This design was run with a modified .lib file in place of the original IHP SG13G2 PDK's. Gate delays, capacitances and power were changed (see the excerpt below), so these are not the results of the original IHP SG13G2. The PDK's .lef, .gds and wire RC files are unchanged.

==> config.mk <==
export PLATFORM = ihp-sg13g2
export DESIGN_NAME = mem_arbiter
export DESIGN_NICKNAME = d
export VERILOG_FILES = /design/src/rtl/mem_pkg.sv /design/src/rtl/rr_pick2.sv /design/src/rtl/mem_arbiter.sv
export SDC_FILE = /design/constraint.sdc
export NUM_CORES = 1
export LEC_CHECK = 0
export BUFFER_PORTS_ARGS = -buffer_cell sg13g2_buf_1
export CORE_ASPECT_RATIO = 0.6
export CORE_UTILIZATION = 45
export CTS_BUF_LIST = sg13g2_buf_8 sg13g2_buf_16
export CTS_CLUSTER_SIZE = 7
export DETAILED_ROUTE_END_ITERATION = 10
export GPL_TIMING_DRIVEN = 0
export HOLD_SLACK_MARGIN = 0.03
export LIB_FILES = /design/modified/sg13g2_stdcell_typ_1p20V_25C.lib
export PLACE_DENSITY = 0.72
export SYNTH_ARGS = -nofsm -noshare
export SYNTH_HDL_FRONTEND = slang
export SYNTH_SLANG_ARGS = --single-unit
export TNS_END_PERCENT = 30
==> constraint.sdc <==
create_clock -name clk -period 4.3 [get_ports clk]
set_clock_uncertainty 0.2 [all_clocks]
set_input_delay 0.215 -clock clk [delete_from_list [all_inputs] [get_ports clk]]
set_output_delay 0.215 -clock clk [all_outputs]
set_load 0.01 [all_outputs]
==> src/rtl/mem_pkg.sv <==
// rtl/mem_pkg.sv - shared access-size type and helpers for the data-memory path
//
// Contents:
//   rw_type           access size encoding (byte / half / word)
//   MEM_SIZE_DEFAULT  default byte size of the data memory
//   rw_size()         byte count of an rw_type (0 for the unused encoding)
package mem_pkg;

    typedef enum logic [1:0] {
        RW_B    = 2'b00,
        RW_HALF = 2'b01,
        RW_WORD = 2'b10
    } rw_type;

    localparam logic [31:0] MEM_SIZE_DEFAULT = 32'h0002_0000;

    // The unused encoding reports 0 so a caller can reject it as malformed.
    function automatic logic [2:0] rw_size(rw_type t);
        case (t)
            RW_B:    return 3'd1;
            RW_HALF: return 3'd2;
            RW_WORD: return 3'd4;
            default: return 3'd0;
        endcase
    endfunction

endpackage

==> src/rtl/rr_pick2.sv <==
// rtl/rr_pick2.sv - two-way round-robin pick
//
// Ports:
//   req0_i, req1_i  qualified requests
//   prio_i          port that wins when both request (0 or 1)
//   gnt0_o, gnt1_o  one-hot-or-zero grant
//   prio_next_o     priority to use next cycle: the port that did not win,
//                   or prio_i unchanged when nothing was granted
module rr_pick2 (
    input  logic req0_i,
    input  logic req1_i,
    input  logic prio_i,
    output logic gnt0_o,
    output logic gnt1_o,
    output logic prio_next_o
);

    always_comb begin
        gnt0_o      = 1'b0;
        gnt1_o      = 1'b0;
        prio_next_o = prio_i;

        if (req0_i && req1_i) begin
            gnt0_o = ~prio_i;
            gnt1_o = prio_i;
        end else begin
            // A lone requester wins regardless of the pointer.
            gnt0_o = req0_i;
            gnt1_o = req1_i;
        end

        if (gnt0_o) begin
            prio_next_o = 1'b1;
        end else if (gnt1_o) begin
            prio_next_o = 1'b0;
        end
    end

endmodule

==> src/rtl/mem_arbiter.sv <==
// rtl/mem_arbiter.sv - two-port round-robin arbiter in front of the data memory
//
// Ports:
//   clk, rst                 clock, synchronous active-high reset
//   reqN/weN/typeN/addrN     port N request (0 = LSU, 1 = DMA/debug); held
//   wdataN/sextN             stable by the requester until gntN
//   gntN                     combinational accept, same cycle as the request
//   rvalidN/rerrN/rdataN     response, one cycle after gntN
//   mem_write_en/mem_type/   granted access driven to the memory; all zero
//   mem_addr/mem_din/        when nothing is granted
//   mem_sign_ext
//   mem_dout                 memory's combinational read data
module mem_arbiter
    import mem_pkg::*;
#(
    parameter logic [31:0] MEM_SIZE = MEM_SIZE_DEFAULT
) (
    input  logic        clk,
    input  logic        rst,

    input  logic        req0,
    input  logic        we0,
    input  rw_type      type0,
    input  logic [31:0] addr0,
    input  logic [31:0] wdata0,
    input  logic        sext0,
    output logic        gnt0,
    output logic        rvalid0,
    output logic        rerr0,
    output logic [31:0] rdata0,

    input  logic        req1,
    input  logic        we1,
    input  rw_type      type1,
    input  logic [31:0] addr1,
    input  logic [31:0] wdata1,
    input  logic        sext1,
    output logic        gnt1,
    output logic        rvalid1,
    output logic        rerr1,
    output logic [31:0] rdata1,

    output logic        mem_write_en,
    output rw_type      mem_type,
    output logic [31:0] mem_addr,
    output logic [31:0] mem_din,
    output logic        mem_sign_ext,
    input  logic [31:0] mem_dout
);

    // ------------------------------------------------------------------
    // Arbitration
    // ------------------------------------------------------------------
    logic prio_q;
    logic prio_d;
    logic req0_v;
    logic req1_v;
    logic gnt0_c;
    logic gnt1_c;
    logic any_gnt;

    // Requests seen during reset are ignored so nothing reaches the memory.
    assign req0_v = req0 & ~rst;
    assign req1_v = req1 & ~rst;

    rr_pick2 u_pick (
        .req0_i      (req0_v),
        .req1_i      (req1_v),
        .prio_i      (prio_q),
        .gnt0_o      (gnt0_c),
        .gnt1_o      (gnt1_c),
        .prio_next_o (prio_d)
    );

    assign gnt0    = gnt0_c;
    assign gnt1    = gnt1_c;
    assign any_gnt = gnt0_c | gnt1_c;

    // ------------------------------------------------------------------
    // Granted-port attribute mux; everything reads as zero when idle
    // ------------------------------------------------------------------
    logic        sel_we;
    rw_type      sel_type;
    logic [31:0] sel_addr;
    logic [31:0] sel_wdata;
    logic        sel_sext;

    always_comb begin
        sel_we    = 1'b0;
        sel_type  = RW_B;
        sel_addr  = 32'h0;
        sel_wdata = 32'h0;
        sel_sext  = 1'b0;
        if (gnt0_c) begin
            sel_we    = we0;
            sel_type  = type0;
            sel_addr  = addr0;
            sel_wdata = wdata0;
            sel_sext  = sext0;
        end else if (gnt1_c) begin
            sel_we    = we1;
            sel_type  = type1;
            sel_addr  = addr1;
            sel_wdata = wdata1;
            sel_sext  = sext1;
        end
    end

    // ------------------------------------------------------------------
    // Alignment and range check on the granted access
    // ------------------------------------------------------------------
    logic [2:0]  sel_size;
    logic        misaligned;
    logic [32:0] last_byte;
    logic        out_of_range;
    logic        acc_err;

    assign sel_size = rw_size(sel_type);

    // The unused type encoding has size 0 and is treated like a misalignment.
    assign misaligned = ((sel_type == RW_HALF) && sel_addr[0])
                      || ((sel_type == RW_WORD) && (sel_addr[1:0] != 2'b00))
                      || (sel_size == 3'd0);

    // 33-bit sum so an access near 0xFFFFFFFF cannot wrap back into range.
    assign last_byte    = {1'b0, sel_addr} + {30'b0, sel_size} - 33'd1;
    assign out_of_range = (last_byte >= {1'b0, MEM_SIZE});
    assign acc_err      = misaligned | out_of_range;

    // ------------------------------------------------------------------
    // Memory side
    // ------------------------------------------------------------------
    assign mem_write_en = any_gnt & sel_we & ~acc_err;
    assign mem_type     = sel_type;
    assign mem_addr     = sel_addr;
    assign mem_din      = sel_wdata;
    assign mem_sign_ext = sel_sext;

    // Writes and rejected accesses return zero data.
    logic [31:0] rsp_data;
    assign rsp_data = (acc_err | sel_we) ? 32'h0 : mem_dout;

    // ------------------------------------------------------------------
    // Response registers; data and error only move on a grant so they
    // hold between pulses
    // ------------------------------------------------------------------
    logic        rvalid0_q;
    logic        rerr0_q;
    logic [31:0] rdata0_q;
    logic        rvalid1_q;
    logic        rerr1_q;
    logic [31:0] rdata1_q;

    always_ff @(posedge clk) begin
        if (rst) begin
            prio_q    <= 1'b0;
            rvalid0_q <= 1'b0;
            rerr0_q   <= 1'b0;
            rdata0_q  <= 32'h0;
            rvalid1_q <= 1'b0;
            rerr1_q   <= 1'b0;
            rdata1_q  <= 32'h0;
        end else begin
            prio_q    <= prio_d;
            rvalid0_q <= gnt0_c;
            rvalid1_q <= gnt1_c;
            if (gnt0_c) begin
                rerr0_q  <= acc_err;
                rdata0_q <= rsp_data;
            end
            if (gnt1_c) begin
                rerr1_q  <= acc_err;
                rdata1_q <= rsp_data;
            end
        end
    end

    // A reset arriving in the response cycle drops that response at once,
    // and the outputs read as their reset values for the whole reset.
    assign rvalid0 = rvalid0_q & ~rst;
    assign rerr0   = rerr0_q & ~rst;
    assign rdata0  = rst ? 32'h0 : rdata0_q;
    assign rvalid1 = rvalid1_q & ~rst;
    assign rerr1   = rerr1_q & ~rst;
    assign rdata1  = rst ? 32'h0 : rdata1_q;

endmodule
==> ihp-sg13g2_excerpts/config.mk <==
# Some lines of ihp-sg13g2/config.mk
# The design's config.mk overrides what is set with ?=.
export DONT_USE_CELLS += \
sg13g2_lgcp_1 \
sg13g2_sighold \
sg13g2_slgcp_1 \
sg13g2_dfrbp_2
export CORE_MARGIN ?= 17.5
export PLACE_DENSITY ?= 0.65
export MIN_ROUTING_LAYER    ?= Metal2
export MAX_ROUTING_LAYER    ?= Metal5
==> ihp-sg13g2_excerpts/tech.lef <==
# Some lines of ihp-sg13g2/lef/sg13g2_tech.lef
LAYER Metal2
  TYPE ROUTING ;
  DIRECTION VERTICAL ;
  PITCH 0.48 ;
  WIDTH 0.20 ;
END Metal2
LAYER Metal3
  TYPE ROUTING ;
  DIRECTION HORIZONTAL ;
  PITCH 0.42 ;
  WIDTH 0.20 ;
END Metal3
LAYER Metal4
  TYPE ROUTING ;
  DIRECTION VERTICAL ;
  PITCH 0.48 ;
  WIDTH 0.20 ;
END Metal4
LAYER Metal5
  TYPE ROUTING ;
  DIRECTION HORIZONTAL ;
  PITCH 0.42 ;
  WIDTH 0.20 ;
END Metal5
# Some lines of ihp-sg13g2/lef/sg13g2_stdcell.lef
SITE CoreSite
  CLASS CORE ;
  SIZE 0.48 BY 3.78 ;
END CoreSite
==> ihp-sg13g2_excerpts/setRC.tcl <==
# Some lines of ihp-sg13g2/setRC.tcl
# Resistance in kohm and capacitance in pF, per um of wire. Final timing uses extracted values instead.
set_layer_rc -layer Metal2 -resistance 2.53519E-03 -capacitance 1.69121E-04
set_layer_rc -layer Metal3 -resistance 1.54329E-03 -capacitance 1.82832E-04
set_layer_rc -layer Metal4 -resistance 6.31424E-04 -capacitance 1.66454E-04
set_layer_rc -layer Metal5 -resistance 6.84051E-04 -capacitance 8.57431E-05
set_wire_rc -signal -resistance 2.07259E-03 -capacitance 1.73072E-04
set_wire_rc -clock -resistance 2.48603E-03 -capacitance 1.44812E-04
==> ihp-sg13g2_excerpts/modified/cells.lib <==
/* modified .lib (not the original values) */
/* Excerpt of the modified library that the flow read. Cells: for some kinds of gate, the type with
   the most instances after synthesis (run 1). It also covers part of the worst setup path after
   layout (run 1). Delay tables are given for some arcs of that path, cut to the rows and columns
   near its slews and loads. Where several tables fit an arc's edges, the slowest sets its delay;
   tables that set no delay on this path are left out. The other tables are samples, cut to their
   first index points. Everything else is left out. */
/* /design/modified/sg13g2_stdcell_typ_1p20V_25C.lib (modified) */
library (sg13g2_stdcell_typ_1p20V_25C) {
  delay_model : table_lookup;
  capacitive_load_unit (1,pf);
  leakage_power_unit : "1pW";
  time_unit : "1ns";
  voltage_unit : "1V";
  nom_voltage : 1.2;
  power_lut_template (POWER_7x7ds1) {
    variable_1 : input_transition_time;
    variable_2 : total_output_net_capacitance;
  }
  lu_table_template (TIMING_DELAY_7x7ds1) {
    variable_1 : input_net_transition;
    variable_2 : total_output_net_capacitance;
  }
  power_lut_template (passive_POWER_7x1ds1) {
    variable_1 : input_transition_time;
  }
  cell (sg13g2_a21oi_1) {
    area : 9.072;
    cell_leakage_power : 99.595;
    pin (Y) {
      direction : "output";
      function : "!((A1*A2)+B1)";
      internal_power () {
        related_pin : "B1";
        rise_power (POWER_7x7ds1) {
          index_1 ("0.0186, 0.0966");
          index_2 ("0.001, 0.0234");
          values ( \
            "0.00205045, 0.00245955", \
            "0.0019961, 0.00223201" \
          );
        }
      }
    }
    pin (A1) {
      direction : "input";
      capacitance : 0.00280295;
    }
    pin (A2) {
      direction : "input";
      capacitance : 0.00283603;
    }
    pin (B1) {
      direction : "input";
      capacitance : 0.00267681;
    }
  }
  cell (sg13g2_a22oi_1) {
    area : 10.8486;
    pin (Y) {
      direction : "output";
      function : "!((A1*A2)+(B1*B2))";
      timing () {
        related_pin : "B2";
        timing_sense : negative_unate;
        timing_type : combinational;
        when : "(A1 * !A2)";
        cell_fall (TIMING_DELAY_7x7ds1) {
          index_1 ("0.0186, 0.0966, 0.174, 0.3294");
          index_2 ("0.001, 0.0234, 0.039");
          values ( \
            "0.0352948, 0.131078, 0.196388", \
            "0.0610473, 0.173827, 0.239843", \
            "0.0756624, 0.210658, 0.280854", \
            "0.0954534, 0.268314, 0.350358" \
          );
        }
      }
    }
    pin (A1) {
      direction : "input";
      capacitance : 0.00288636;
    }
    pin (A2) {
      direction : "input";
      capacitance : 0.00287899;
    }
    pin (B1) {
      direction : "input";
      capacitance : 0.00282522;
    }
    pin (B2) {
      direction : "input";
      capacitance : 0.00280431;
    }
  }
  cell (sg13g2_and2_1) {
    area : 9.072;
    cell_leakage_power : 108.712;
    pin (X) {
      direction : "output";
      function : "(A*B)";
    }
    pin (A) {
      direction : "input";
      capacitance : 0.00236458;
    }
    pin (B) {
      direction : "input";
      capacitance : 0.00235859;
    }
  }
  cell (sg13g2_and4_1) {
    area : 14.5152;
    pin (X) {
      direction : "output";
      function : "(A*B*C*D)";
      timing () {
        related_pin : "B";
        timing_sense : positive_unate;
        timing_type : combinational;
        cell_rise (TIMING_DELAY_7x7ds1) {
          index_1 ("0.0966, 0.174");
          index_2 ("0.001, 0.0234");
          values ( \
            "0.191596, 0.293465", \
            "0.220283, 0.323934" \
          );
        }
      }
    }
    pin (A) {
      direction : "input";
      capacitance : 0.00220389;
    }
    pin (B) {
      direction : "input";
      capacitance : 0.00232108;
    }
    pin (C) {
      direction : "input";
      capacitance : 0.00231681;
    }
    pin (D) {
      direction : "input";
      capacitance : 0.00232421;
    }
  }
  cell (sg13g2_buf_1) {
    area : 7.2576;
    cell_leakage_power : 84.9441;
    pin (X) {
      direction : "output";
      function : "A";
    }
    pin (A) {
      direction : "input";
      capacitance : 0.00199178;
    }
  }
  cell (sg13g2_buf_16) {
    area : 45.36;
    pin (X) {
      direction : "output";
      function : "A";
      timing () {
        related_pin : "A";
        timing_sense : positive_unate;
        timing_type : combinational;
        cell_fall (TIMING_DELAY_7x7ds1) {
          index_1 ("0.0186, 0.0966, 0.174");
          index_2 ("0.001, 0.3744");
          values ( \
            "0.0871096, 0.178793", \
            "0.138217, 0.231685", \
            "0.172149, 0.268436" \
          );
        }
      }
    }
    pin (A) {
      direction : "input";
      capacitance : 0.0150039;
    }
  }
  cell (sg13g2_dfrbpq_1) {
    area : 48.9888;
    cell_leakage_power : 367.572;
    pin (Q) {
      direction : "output";
      function : "IQ";
    }
    pin (CLK) {
      direction : "input";
      capacitance : 0.00282507;
      internal_power () {
        rise_power (passive_POWER_7x1ds1) {
          index_1 ("0.0186, 0.0966, 0.174");
          values ( \
            "0.0127038, 0.0122596, 0.0122899" \
          );
        }
      }
    }
    pin (D) {
      direction : "input";
      capacitance : 0.00144801;
    }
    pin (RESET_B) {
      direction : "input";
      capacitance : 0.00518839;
    }
    ff (IQ,IQN) {
      clear : "RESET_B'";
      clocked_on : "CLK";
      next_state : "D";
    }
  }
  cell (sg13g2_dfrbpq_2) {
    area : 50.8032;
    pin (Q) {
      direction : "output";
      function : "IQ";
      timing () {
        related_pin : "CLK";
        timing_sense : non_unate;
        timing_type : rising_edge;
        cell_fall (TIMING_DELAY_7x7ds1) {
          index_1 ("0.0186, 0.0966, 0.174");
          index_2 ("0.001, 0.0468");
          values ( \
            "0.226843, 0.31167", \
            "0.277947, 0.362677", \
            "0.312376, 0.397098" \
          );
        }
      }
    }
    pin (CLK) {
      direction : "input";
      capacitance : 0.00283464;
    }
    pin (D) {
      direction : "input";
      capacitance : 0.00145175;
    }
    pin (RESET_B) {
      direction : "input";
      capacitance : 0.00523333;
    }
    ff (IQ,IQN) {
      clear : "RESET_B'";
      clocked_on : "CLK";
      next_state : "D";
    }
  }
  cell (sg13g2_inv_1) {
    area : 5.4432;
    cell_leakage_power : 49.1425;
    pin (Y) {
      direction : "output";
      function : "!(A)";
      timing () {
        related_pin : "A";
        timing_sense : negative_unate;
        timing_type : combinational;
        cell_rise (TIMING_DELAY_7x7ds1) {
          index_1 ("0.0186, 0.0966, 0.174");
          index_2 ("0.001, 0.0234, 0.039");
          values ( \
            "0.0211816, 0.0874438, 0.131981", \
            "0.0410284, 0.1312, 0.177512", \
            "0.0509431, 0.165861, 0.217574" \
          );
        }
      }
    }
    pin (A) {
      direction : "input";
      capacitance : 0.00217926;
    }
  }
  cell (sg13g2_mux2_1) {
    area : 18.144;
    cell_leakage_power : 339.948;
    pin (X) {
      direction : "output";
      function : "(!S*A0)+(S*A1)";
      timing () {
        related_pin : "S";
        timing_sense : positive_unate;
        timing_type : combinational;
        when : "(!A0 * A1)";
        cell_fall (TIMING_DELAY_7x7ds1) {
          index_1 ("0.0966, 0.174");
          index_2 ("0.001, 0.0234");
          values ( \
            "0.190046, 0.280603", \
            "0.220143, 0.312542" \
          );
        }
      }
    }
    pin (A0) {
      direction : "input";
      capacitance : 0.00280836;
    }
    pin (A1) {
      direction : "input";
      capacitance : 0.00291346;
    }
    pin (S) {
      direction : "input";
      capacitance : 0.00510081;
    }
  }
  cell (sg13g2_nand2_1) {
    area : 7.2576;
    cell_leakage_power : 100.745;
    pin (Y) {
      direction : "output";
      function : "!(A*B)";
      internal_power () {
        related_pin : "B";
        rise_power (POWER_7x7ds1) {
          index_1 ("0.0186, 0.0966");
          index_2 ("0.001, 0.0234, 0.039");
          values ( \
            "0.00199488, 0.00214576, 0.00212052", \
            "0.00183887, 0.00200654, 0.00201186" \
          );
        }
      }
    }
    pin (A) {
      direction : "input";
      capacitance : 0.00222217;
    }
    pin (B) {
      direction : "input";
      capacitance : 0.00229315;
    }
  }
  cell (sg13g2_nand3_1) {
    area : 9.072;
    pin (Y) {
      direction : "output";
      function : "!(A*B*C)";
      timing () {
        related_pin : "C";
        timing_sense : negative_unate;
        timing_type : combinational;
        cell_fall (TIMING_DELAY_7x7ds1) {
          index_1 ("0.0186, 0.0966");
          index_2 ("0.001, 0.0234");
          values ( \
            "0.0742964, 0.250267", \
            "0.107761, 0.290892" \
          );
        }
      }
    }
    pin (A) {
      direction : "input";
      capacitance : 0.00221742;
    }
    pin (B) {
      direction : "input";
      capacitance : 0.00231731;
    }
    pin (C) {
      direction : "input";
      capacitance : 0.00229396;
    }
  }
  cell (sg13g2_nor2b_1) {
    area : 9.072;
    cell_leakage_power : 101.601;
    pin (Y) {
      direction : "output";
      function : "!(A+!B_N)";
    }
    pin (A) {
      direction : "input";
      capacitance : 0.00292348;
    }
    pin (B_N) {
      direction : "input";
      capacitance : 0.00226593;
    }
  }
  cell (sg13g2_nor4_2) {
    area : 21.7728;
    pin (Y) {
      direction : "output";
      function : "!(A+B+C+D)";
      timing () {
        related_pin : "A";
        timing_sense : negative_unate;
        timing_type : combinational;
        cell_rise (TIMING_DELAY_7x7ds1) {
          index_1 ("0.0186, 0.0966");
          index_2 ("0.001, 0.0468");
          values ( \
            "0.126773, 0.44017", \
            "0.155792, 0.469817" \
          );
        }
      }
    }
    pin (A) {
      direction : "input";
      capacitance : 0.00575888;
    }
    pin (B) {
      direction : "input";
      capacitance : 0.00571716;
    }
    pin (C) {
      direction : "input";
      capacitance : 0.00567206;
    }
    pin (D) {
      direction : "input";
      capacitance : 0.00553397;
    }
  }
  cell (sg13g2_o21ai_1) {
    area : 9.072;
    cell_leakage_power : 113.976;
    pin (Y) {
      direction : "output";
      function : "!((A1+A2)*B1)";
      timing () {
        related_pin : "B1";
        timing_sense : negative_unate;
        timing_type : combinational;
        when : "(!A1 * A2)";
        cell_fall (TIMING_DELAY_7x7ds1) {
          index_1 ("0.0966, 0.174, 0.3294");
          index_2 ("0.0234, 0.039");
          values ( \
            "0.146765, 0.204821", \
            "0.176806, 0.238799", \
            "0.223128, 0.295725" \
          );
        }
      }
    }
    pin (A1) {
      direction : "input";
      capacitance : 0.0028321;
    }
    pin (A2) {
      direction : "input";
      capacitance : 0.0028061;
    }
    pin (B1) {
      direction : "input";
      capacitance : 0.00269609;
    }
  }
  cell (sg13g2_or2_1) {
    area : 9.072;
    cell_leakage_power : 162.002;
    pin (X) {
      direction : "output";
      function : "(A+B)";
    }
    pin (A) {
      direction : "input";
      capacitance : 0.00224656;
    }
    pin (B) {
      direction : "input";
      capacitance : 0.00209038;
    }
  }
  cell (sg13g2_or4_1) {
    area : 14.5152;
    pin (X) {
      direction : "output";
      function : "(A+B+C+D)";
      timing () {
        related_pin : "B";
        timing_sense : positive_unate;
        timing_type : combinational;
        cell_fall (TIMING_DELAY_7x7ds1) {
          index_1 ("0.0186, 0.0966");
          index_2 ("0.001, 0.0234");
          values ( \
            "0.270174, 0.399704", \
            "0.309698, 0.439462" \
          );
        }
      }
    }
    pin (A) {
      direction : "input";
      capacitance : 0.00235494;
    }
    pin (B) {
      direction : "input";
      capacitance : 0.00227241;
    }
    pin (C) {
      direction : "input";
      capacitance : 0.00224259;
    }
    pin (D) {
      direction : "input";
      capacitance : 0.00216788;
    }
  }
  cell (sg13g2_tiehi) {
    area : 7.2576;
    cell_leakage_power : 67.9373;
    pin (L_HI) {
      direction : "output";
      function : "1";
    }
  }
  cell (sg13g2_xnor2_1) {
    area : 14.5152;
    cell_leakage_power : 188.924;
    pin (Y) {
      direction : "output";
      function : "!(A^B)";
      timing () {
        related_pin : "A";
        timing_sense : non_unate;
        timing_type : combinational;
        cell_rise (TIMING_DELAY_7x7ds1) {
          index_1 ("0.0186, 0.0966, 0.174");
          index_2 ("0.001, 0.0234");
          values ( \
            "0.0451488, 0.154724", \
            "0.0680084, 0.181424", \
            "0.0822092, 0.204485" \
          );
        }
      }
    }
    pin (A) {
      direction : "input";
      capacitance : 0.00399147;
    }
    pin (B) {
      direction : "input";
      capacitance : 0.0036127;
    }
  }
}
# results with the modified .lib
* Cells and area after synthesis (run 1), for the excerpt's cell types *
cells by type
  cell type         number  area (sq um)
  nand2_1           153     1,110.4
  a21oi_1           91      825.6
  o21ai_1           81      734.8
  a22oi_1           74      802.8
  nor2b_1           71      644.1
  dfrbpq_1          69      3,380.2
  and2_1            57      517.1
  inv_1             52      283.0
  buf_1             47      341.1
  nand3_1           34      308.4
  or2_1             24      217.7
  mux2_1            12      217.7
  xnor2_1           12      174.2
  buf_16            11      499.0
  and4_1            11      159.7
  nor4_2            8       174.2
  or4_1             8       116.1
  tiehi             1       7.3
  other types (22)  274     3,115.3
  all cells         1,090   13,628.8

* Slew, load and delay along the final worst setup path (run 1) *
Loads are pin plus wire capacitance. Wire resistance can move a delay away from a plain table lookup.

start of the path
  path kind = register -> output
  clock arrival at the launching flip-flop = 0.4033 ns

arcs
  cell type  timing arc  edges         input wire delay (ns)  input transition (ns)  output load (pF)  arc delay (ns)
  dfrbpq_2   CLK -> Q    rise -> fall  0.0000                 0.0405                 0.0141            0.2653
  nand2_2    B -> Y      fall -> rise  0.0002                 0.0471                 0.0216            0.0858
  buf_16     A -> X      rise -> rise  0.0002                 0.0770                 0.0408            0.1270
  buf_16     A -> X      rise -> rise  0.0006                 0.0363                 0.0352            0.0983
  buf_8      A -> X      rise -> rise  0.0003                 0.0320                 0.0609            0.1180
  nand3_1    C -> Y      rise -> fall  0.0013                 0.0585                 0.0142            0.1972
  a21oi_2    A1 -> Y     fall -> rise  0.0002                 0.1850                 0.0121            0.1224
  buf_8      A -> X      rise -> rise  0.0002                 0.0877                 0.0274            0.1376
  buf_2      A -> X      rise -> rise  0.0007                 0.0407                 0.0397            0.1738
  and4_1     B -> X      rise -> rise  0.0001                 0.1237                 0.0177            0.2779
  a22oi_1    B2 -> Y     rise -> fall  0.0002                 0.1168                 0.0051            0.0868
  buf_4      A -> X      fall -> fall  0.0000                 0.0735                 0.0319            0.1522
  a221oi_1   B2 -> Y     fall -> rise  0.0002                 0.0540                 0.0039            0.1493
  o21ai_1    B1 -> Y     rise -> fall  0.0000                 0.1206                 0.0262            0.1662
  mux2_1     S -> X      fall -> fall  0.0009                 0.1525                 0.0042            0.2250
  mux2_1     A0 -> X     fall -> fall  0.0000                 0.0560                 0.0143            0.2146
  or4_1      B -> X      fall -> fall  0.0003                 0.0924                 0.0080            0.3482
  buf_8      A -> X      fall -> fall  0.0000                 0.0837                 0.0242            0.1412
  buf_16     A -> X      fall -> fall  0.0004                 0.0364                 0.0144            0.1020
  nor4_2     A -> Y      fall -> rise  0.0003                 0.0267                 0.0069            0.1699
  buf_2      A -> X      rise -> rise  0.0001                 0.1627                 0.0131            0.1840

end of the path
  arrival time = 3.9522 ns
  required time = 3.8850 ns
  path slack = -0.0672 ns

# results with the modified .lib
==> results of run 1 <==
[repair_timing]
item / 4_1_cts / 5_1_grt
setup buffers: 50 / 29
hold buffers: 32 / 0
gates resized for setup: 79 / 66
pin swaps: 41 / 44
hold endpoints to repair: 59 / 0
setup endpoints to repair: 91 / 46
[registers in the layout, summed over array words and instances (netlist names)]
name	cells
rdata0_q	32
rerr0_q	1
rvalid1_q	1
rerr1_q	1
prio_q	1
rdata1_q	32
rvalid0_q	1
[worst paths after layout]
| kind | startpoint | to | slack (ns) |
|---|---|---|---|
| setup / recovery | prio_q | mem_write_en | -0.07 |
| hold / removal | we0 | rdata0_q[0] | 0.11 |
| setup reg to reg | prio_q | rdata1_q[3] | -0.02 |
| hold reg to reg | prio_q | prio_q | 0.25 |
[power by group through the flow]
stage	clock, µW	sequential [µW]	combinational (µW)
2_1_floorplan	0	1010	417
3_5_place_dp	0	1020	655
5_1_grt	867	1000	903
6_report	830	1000	853
4_1_cts	834	1000	723
3_3_place_gp	0	1020	590
[layout make-up]
| cell class | count | area (µm²) |
|---|---|---|
| inverters | 60 | 359 |
| clock buffers | 17 | 749 |
| tie cells | 69 | 501 |
| plain buffers | 119 | 1830 |
| repair buffers | 519 | 4700 |
| fillers | 1564 | 9860 |
| multi-input cells | 832 | 8200 |
| flip-flops and latches | 69 | 3380 |
| clock inverters | 11 | 59.9 |
[cells in the mapped netlist, drive strengths merged (21+ instances only)]
cell    number  area, µm²
o21ai       81        735
nand4       83        904
nor2        35        272
nor4        21        316
a21oi       94        869
inv         60        356
nand3       34        308
or2         27        250
buf        128       1790
a22oi       74        803
and2        57        517
dfrbpq      69       3380
nor2b       71        644
nand2      154       1120
[cell families (layout without fill, tap and decap cells)]
kind of cell | after synthesis | after routing
flops | 69 | 69
other cells | 1 | 69
compound gates | 270 | 270
simple gates | 536 | 536
xor+xnor | 14 | 14
buf+inv | 188 | 726
mux | 12 | 12
[routing by layer]
layer	track usage (%)	share of wire [%]	up-vias
Metal1	-	-	4997
Metal4	0.817	6.8	54
Metal5	0.518	1.4	-
Metal2	31.3	41	4707
Metal3	27.5	50	585
[worst max-delay path, stage by stage, from the launching register on]
cell and delay [ns]:
dfrbpq_2 0.27, nand2_2 0.09, buf_16 0.13, buf_16 0.10, buf_8 0.12, nand3_1 0.20, a21oi_2 0.12, buf_8 0.14
buf_2 0.17, and4_1 0.28, a22oi_1 0.09, buf_4 0.15, a221oi_1 0.15, o21ai_1 0.17, mux2_1 0.22, mux2_1 0.21
or4_1 0.35, buf_8 0.14, buf_16 0.10, nor4_2 0.17, buf_2 0.18
[metrics by stage]
stage | hold slack, ns | utilization (%) | TNS, ns | power [µW]
floorplan | 0.186 | - | 0 | 1430
global placement | 0.229 | 55.1 | 0 | 1610
detailed placement | 0.234 | 57.7 | -62.74 | 1670
CTS | 0.0816 | 64.7 | 0 | 2560
global route | 0.124 | 66.7 | -2.27 | 2770
finish | 0.108 | 66.7 | -0.0896 | 2690
==> impl_metrics.ini, run 1 <==
[clock_tree]
clock-sinks = 69
cts_buffers = 17
cts_root_buffer = buf_8
clock_latency_ns = 0.40
cts_max_level = 4
clkTransAtPathRegs_ns = 0.04
clock_path_buffers = 2
tritoncts = built

[drt]
metal4WireLength_mm = 3.50
drc = 0
metal2_length_mm = 21.3
ant_nets = 0
drt-wirelength-per-cell_um = 30.3
first_pass_iters = 5
drtIter0Drc = 932
viasPerCell = 6.10
wl_metal3_mm = 26.0
vias = 10300
routed_wl_mm = 51.5

[sta]
setup_slack_ns = -0.0672
setup_viol = 3
min_period_ns = 4.37
rsz0062_at_grt = yes
fanout_violations = 1
drv_slew = 0
fmax_mhz = 229
tightest_slew_ns = 0.410
hold_viol_final = 0
slew_headroom_pct = 83.7
fin_crit_sh_pct = 102

[layout]
n_antenna_cell = 0
areaGrowthSynthToFinish_pct = 45.2
drive_gt1_share_pct = 12.1
layout_commonest_cell = buf_1
fin_nets = 1859
fin_cells = 1696
most-common-layout-cells = 468 x buf_1, 151 x nand2_1, 83 x a21oi_1, 83 x nand4_1, 81 x o21ai_1
finalInstanceArea_um2 = 19800

[power]
comb_power_share_pct = 31.8
power.density_nw_per_um2 = 136
swShare_pct = 25.2
ir_drop_uv = 6910
clkPwrFrac_pct = 30.9
cellInternalPower_uw = 2010
power.switching_uw = 676
seqPwrFrac_pct = 37.3
p_leak_uw = 0.783

[grt]
grt_pass1_wl_mm = 75.4
grt_max_degree = 17
grt-ovfl-total = 0
grt_pass1_vias = 10400
grt_util_all_layers_pct = 15.0
antenna_found_initial = 0

[setup_path]
endpoint_kind = primary output
worstPathArrival_ns = 3.95
cp.required_ns = 3.88
crit_path_start_kind = flip-flop
rr_worst_depth = 22
crit_fanout = 8
worst-setup-path-type = reg2out

[die]
core_um2 = 29700
start_util_pct = 46.0
die-width_um = 260
io-pin-count = 310
n_tap_cell = 0
num_rows = 35
die-area_um2 = 44100
die-height_um = 170

[synth]
ys_seq_area_share_pct = 24.8
syn_area_um2 = 13600
postSynthAreaPerCell_um2 = 12.5
synthMuxAreaShare_pct = 1.60
synth_comb_area_leader = simple AND/OR/NAND/NOR gates
yosys.area_share.simple_pct = 36.6
yosys_most_used_dff = dfrbpq_1
ys_types = 40
synth_compound_area_share_pct = 19.7
synth_xor_area_share_pct = 1.49
synth-seq-cells = 69
synthCells = 1090
ys_warn_count = 1

[status]
violations = max-fanout violations, negative setup slack
status = complete, but fails checks

[placed_design]
place_congestion = 0.625
post_dp_cell_area_um2 = 17100
pre_cts_slack_ns = -1.28
hpwl_mm = 41.8
dp.cells = 1568
portBuffers = 306

[job]
maxCapViolCount = 0

[hold_path]
whs_path_depth = 6
min_path_type = in2reg
(Power assumes the default switching activity.)
==> run 2, diff against run 1 <==
- BUFFER_PORTS_ARGS: -buffer_cell sg13g2_buf_1 -> default
- DONT_BUFFER_PORTS: default -> 1
- PLACE_DENSITY: 0.72 -> default
# results with the modified .lib
==> impl_metrics.ini, run 2 (same netlist as run 1, synthesis figures left out) <==
[die]
n_tap_cell = 0
num_rows = 35
core_um2 = 29700
die-area_um2 = 44100
start_util_pct = 46.0
die-width_um = 260
die-height_um = 170
io-pin-count = 310

[grt]
grt_pass1_wl_mm = 69.2
grt_util_all_layers_pct = 14.0
grt_max_degree = 17
antenna_found_initial = 0
grt_pass1_vias = 9028
grt-ovfl-total = 0

[placed_design]
place_congestion = 0.687
hpwl_mm = 39.9
post_dp_cell_area_um2 = 14800
portBuffers = 0
dp.cells = 1257

[sta]
setup_viol = 1
rsz0062_at_grt = yes
fmax_mhz = 232
drv_slew = 0
hold_viol_final = 0
tightest_slew_ns = 0.388
setup_slack_ns = -0.0179
slew_headroom_pct = 84.5
min_period_ns = 4.32
fin_crit_sh_pct = 100
fanout_violations = 1

[layout]
finalInstanceArea_um2 = 17300
fin_nets = 1539
drive_gt1_share_pct = 14.2
n_fill_cell = 1680
multiInputGateArea_um2 = 8200
most-common-layout-cells = 156 x buf_1, 151 x nand2_1, 84 x a21oi_1, 83 x nand4_1, 81 x o21ai_1
n_antenna_cell = 0
areaGrowthSynthToFinish_pct = 26.7
top_regs = rdata0_q: 32 flops, rdata1_q: 32 flops
layout_commonest_cell = buf_1
fin_cells = 1376
regArea_um2 = 3380

[drt]
drc = 0
wl_metal3_mm = 25.2
viasPerCell = 6.66
metal2_length_mm = 20.4
ant_nets = 0
routed_wl_mm = 48.6
drt-wirelength-per-cell_um = 35.3
vias = 9160
metal4WireLength_mm = 2.63
drtIter0Drc = 798
first_pass_iters = 5

[clock_tree]
clock_path_buffers = 2
tritoncts = built
cts_max_level = 4
cts_buffers = 17
clock-sinks = 69
cts_root_buffer = buf_8
clkTransAtPathRegs_ns = 0.04
clock_latency_ns = 0.41

[power]
power.density_nw_per_um2 = 148
ir_drop_uv = 2670
p_leak_uw = 0.950
power_uw = 2560

[setup_path]
cp.required_ns = 3.88
endpoint_kind = primary output
crit_path_start_kind = flip-flop
crit_fanout = 8
worst-setup-path-type = reg2out
worstPathArrival_ns = 3.90

[hold_path]
min_path_type = reg2reg

[status]
status = complete, but fails checks
violations = max-fanout violations, negative setup slack

[job]
maxCapViolCount = 0
run 2: final cells by class:
type | instances | area share [%]
Clock inverter | 11 | 0.347
Tie cell | 69 | 2.90
Buffer | 122 | 10.3
Inverter | 60 | 2.08
Sequential cell | 69 | 19.6
Clock buffer | 17 | 4.34
Multi-Input combinational cell | 832 | 47.5
Timing Repair Buffer | 196 | 12.9
run 2: final timing paths:
kind,from,to,slack (ns),cells past startpoint
setup reg to reg,prio_q,rdata0_q[29],0.02,20
hold reg to reg,prio_q,prio_q,0.24,2
setup / recovery,prio_q,mem_write_en,-0.02,18
hold / removal,prio_q,prio_q,0.24,2
run 2: metal layers:
layer	share of wire (%)	track usage (%)	vias to the layer above
Metal4	5.4	0.242	42
Metal1	-	-	4354
Metal2	42	29.4	4296
Metal5	0.59	0	-
Metal3	52	26.7	468
run 2: worst max-delay path, cell delays in order (launching register included):
cell and delay, ns:
dfrbpq_2 0.27, nand2b_2 0.15, buf_8 0.12, buf_8 0.12, buf_16 0.11, buf_8 0.11, a22oi_1 0.18, or3_1 0.37
nor4_2 0.22, a22oi_1 0.17, buf_1 0.15, a21o_1 0.16, a21oi_2 0.11, mux2_1 0.27, or2_1 0.21, or4_1 0.28
buf_8 0.14, buf_16 0.10, nor4_2 0.27
run 2: per-stage QoR:
stage	utilization, %	TNS, ns	hold WS [ns]	setup slack (ns)
2_1_floorplan	-	0	0.186	1.16
3_3_place_gp	47.6	0	0.232	0.490
3_5_place_dp	50.1	-59.70	0.230	-1.25
4_1_cts	56.7	0	0.252	0.0000182
5_1_grt	58.2	-1.52	0.271	-0.175
6_report	58.2	-0.0179	0.244	-0.0179
run 2: report_power, final:
part	internal (µW)	switching, µW
Sequential	1000	0.864
Clock	586	240
Combinational	340	395
run 2: timing repair:
item,CTS,global route
hold buffers,35,0
setup endpoints to repair,82,36
gates cloned,1,0
hold endpoints to repair,64,0
pin swaps,42,52
gates resized for setup,69,51
setup buffers,31,28
==> run 3, diff against run 2 <==
- PLACE_DENSITY: default -> 0.63
# results with the modified .lib
==> impl_metrics.ini, run 3 (same netlist as run 1, synthesis figures left out) <==
[status]
status = complete, but fails checks
violations = max-fanout violations, negative setup slack

[drt]
routed_wl_mm = 49.1
first_pass_iters = 4
viasPerCell = 6.66
ant_nets = 0
vias = 9174
drc = 0
drtIter0Drc = 791
drt-wirelength-per-cell_um = 35.6

[layout]
regArea_um2 = 3380
most-common-layout-cells = 153 x nand2_1, 147 x buf_1, 86 x a21oi_1, 83 x nand4_1, 81 x o21ai_1
n_fill_cell = 1651
drive_gt1_share_pct = 14.7
fin_cells = 1377
layout_commonest_cell = nand2_1
areaGrowthSynthToFinish_pct = 28.7
top_regs = rdata0_q: 32 flops, rdata1_q: 32 flops
fin_nets = 1540
n_antenna_cell = 0
multiInputGateArea_um2 = 8180

[grt]
grt_max_degree = 17
grt_pass1_vias = 9099
antenna_found_initial = 0
grt_pass1_wl_mm = 70.0
grt-ovfl-total = 0
grt_util_all_layers_pct = 14.2

[power]
comb_power_share_pct = 30.9
p_leak_uw = 0.938
power.switching_uw = 651
swShare_pct = 24.6
power.density_nw_per_um2 = 151
seqPwrFrac_pct = 37.9
cellInternalPower_uw = 1990
power_uw = 2640
clkPwrFrac_pct = 31.2
ir_drop_uv = 3420

[setup_path]
rrSetupSlack_ns = 0.10
worstPathArrival_ns = 3.93
endpoint_kind = primary output
rr_endpoint = rdata1_q[14]
r2r_start = prio_q
crit_path_start_kind = flip-flop
crit_fanout = 8
worst-setup-path-type = reg2out
cp.required_ns = 3.88
rr_worst_depth = 24

[sta]
min_period_ns = 4.35
hold_viol_final = 0
setup_viol = 1
slew_headroom_pct = 83.5
drv_slew = 0
fanout_violations = 1
tightest_slew_ns = 0.413
setup_slack_ns = -0.0467
rsz0062_at_grt = yes
fin_crit_sh_pct = 101
fmax_mhz = 230
holdWs_ns = 0.239

[placed_design]
place_congestion = 0.654
portBuffers = 0
hpwl_mm = 40.3
dp.cells = 1256

[die]
io-pin-count = 310
die-area_um2 = 44100
die-width_um = 260
num_rows = 35
n_tap_cell = 0
die-height_um = 170
core_um2 = 29700
start_util_pct = 46.0

[hold_path]
whs_path_depth = 2
hold_path_end = prio_q
min_path_type = reg2reg
holdCritStartpoint = prio_q

[clock_tree]
clock_latency_ns = 0.41
cts_max_level = 4
clock_path_buffers = 2
clkTransAtPathRegs_ns = 0.04
clock-sinks = 69
tritoncts = built
cts_root_buffer = buf_8
cts_buffers = 17

[job]
maxCapViolCount = 0
run 3: cell count changes in the layout (fill, tap and decap cells not counted), sizes merged:
cell / before / now
buf: 300 / 302
dlygate4sd3: 35 / 34
run 3: per-stage QoR:
step / instance area [µm²] / setup WS, ns / TNS, ns / utilization [%]
2_1_floorplan: 14100 / 1.16 / 0 / -
3_3_place_gp: 14100 / 0.474 / 0 / 47.6
3_5_place_dp: 14800 / -1.54 / -80.76 / 50.0
4_1_cts: 16900 / 0.000947 / 0 / 56.9
5_1_grt: 17500 / -0.227 / -0.932 / 59.2
6_report: 17500 / -0.0467 / -0.0467 / 59.2
run 3: area by class of cell:
class / count / area share (%)
multi-input combinational: 832 / 46.6
sequential: 69 / 19.3
timing repair buffer: 196 / 13.9
buffer: 123 / 10.7
clock buffer: 17 / 4.27
tie: 69 / 2.85
inverter: 60 / 2.05
clock inverter: 11 / 0.341
run 3: per-layer routing:
metal	vias up	routed length, µm	global-route usage (%)
Metal2	4336	20000	28.5
Metal1	4363	-	-
Metal5	-	497	0.348
Metal4	46	2590	0.544
Metal3	429	25900	27.5
run 3: how the worst max path moves through the flow:
| stage | from | to | slack, ns | cells after the start |
|---|---|---|---|---|
| global route | prio_q | mem_write_en | -0.23 | 18 |
| global placement | prio_q | mem_write_en | 0.47 | 15 |
| CTS | prio_q | mem_write_en | 0.0009 | 20 |
| floorplan | req1 | mem_write_en | 1.16 | 18 |
| finish | prio_q | mem_write_en | -0.05 | 17 |
| detailed placement | req1 | rdata0_q[20] | -1.54 | 25 |
run 3: repair_timing:
action / 4_1_cts / 5_1_grt
gates resized for setup: 72 / 70
hold buffers: 34 / 0
setup endpoints to repair: 93 / 40
pin swaps: 30 / 49
setup buffers: 30 / 32
hold endpoints to repair: 64 / 0
run 3: worst max-delay path, stage by stage (launching register included):
cell,delay [ns]
dfrbpq_2,0.27
nand2b_2,0.19
buf_8,0.15
buf_16,0.12
buf_16,0.11
buf_16,0.11
a22oi_1,0.25
or3_1,0.34
nor4_2,0.09
a21oi_1,0.15
nor3_2,0.09
o21ai_1,0.26
mux2_1,0.31
mux2_2,0.23
or4_1,0.35
buf_8,0.15
buf_16,0.10
nor4_2,0.26
run 3: power groups by stage:
| stage | logic (µW) | registers (µW) | clock network, µW |
|---|---|---|---|
| final | 815 | 1000 | 824 |
| after global routing | 860 | 1000 | 862 |
| after CTS | 662 | 1000 | 835 |
| after detailed placement | 598 | 1020 | 0 |
| after global placement | 537 | 1020 | 0 |
| after floorplan | 417 | 1010 | 0 |
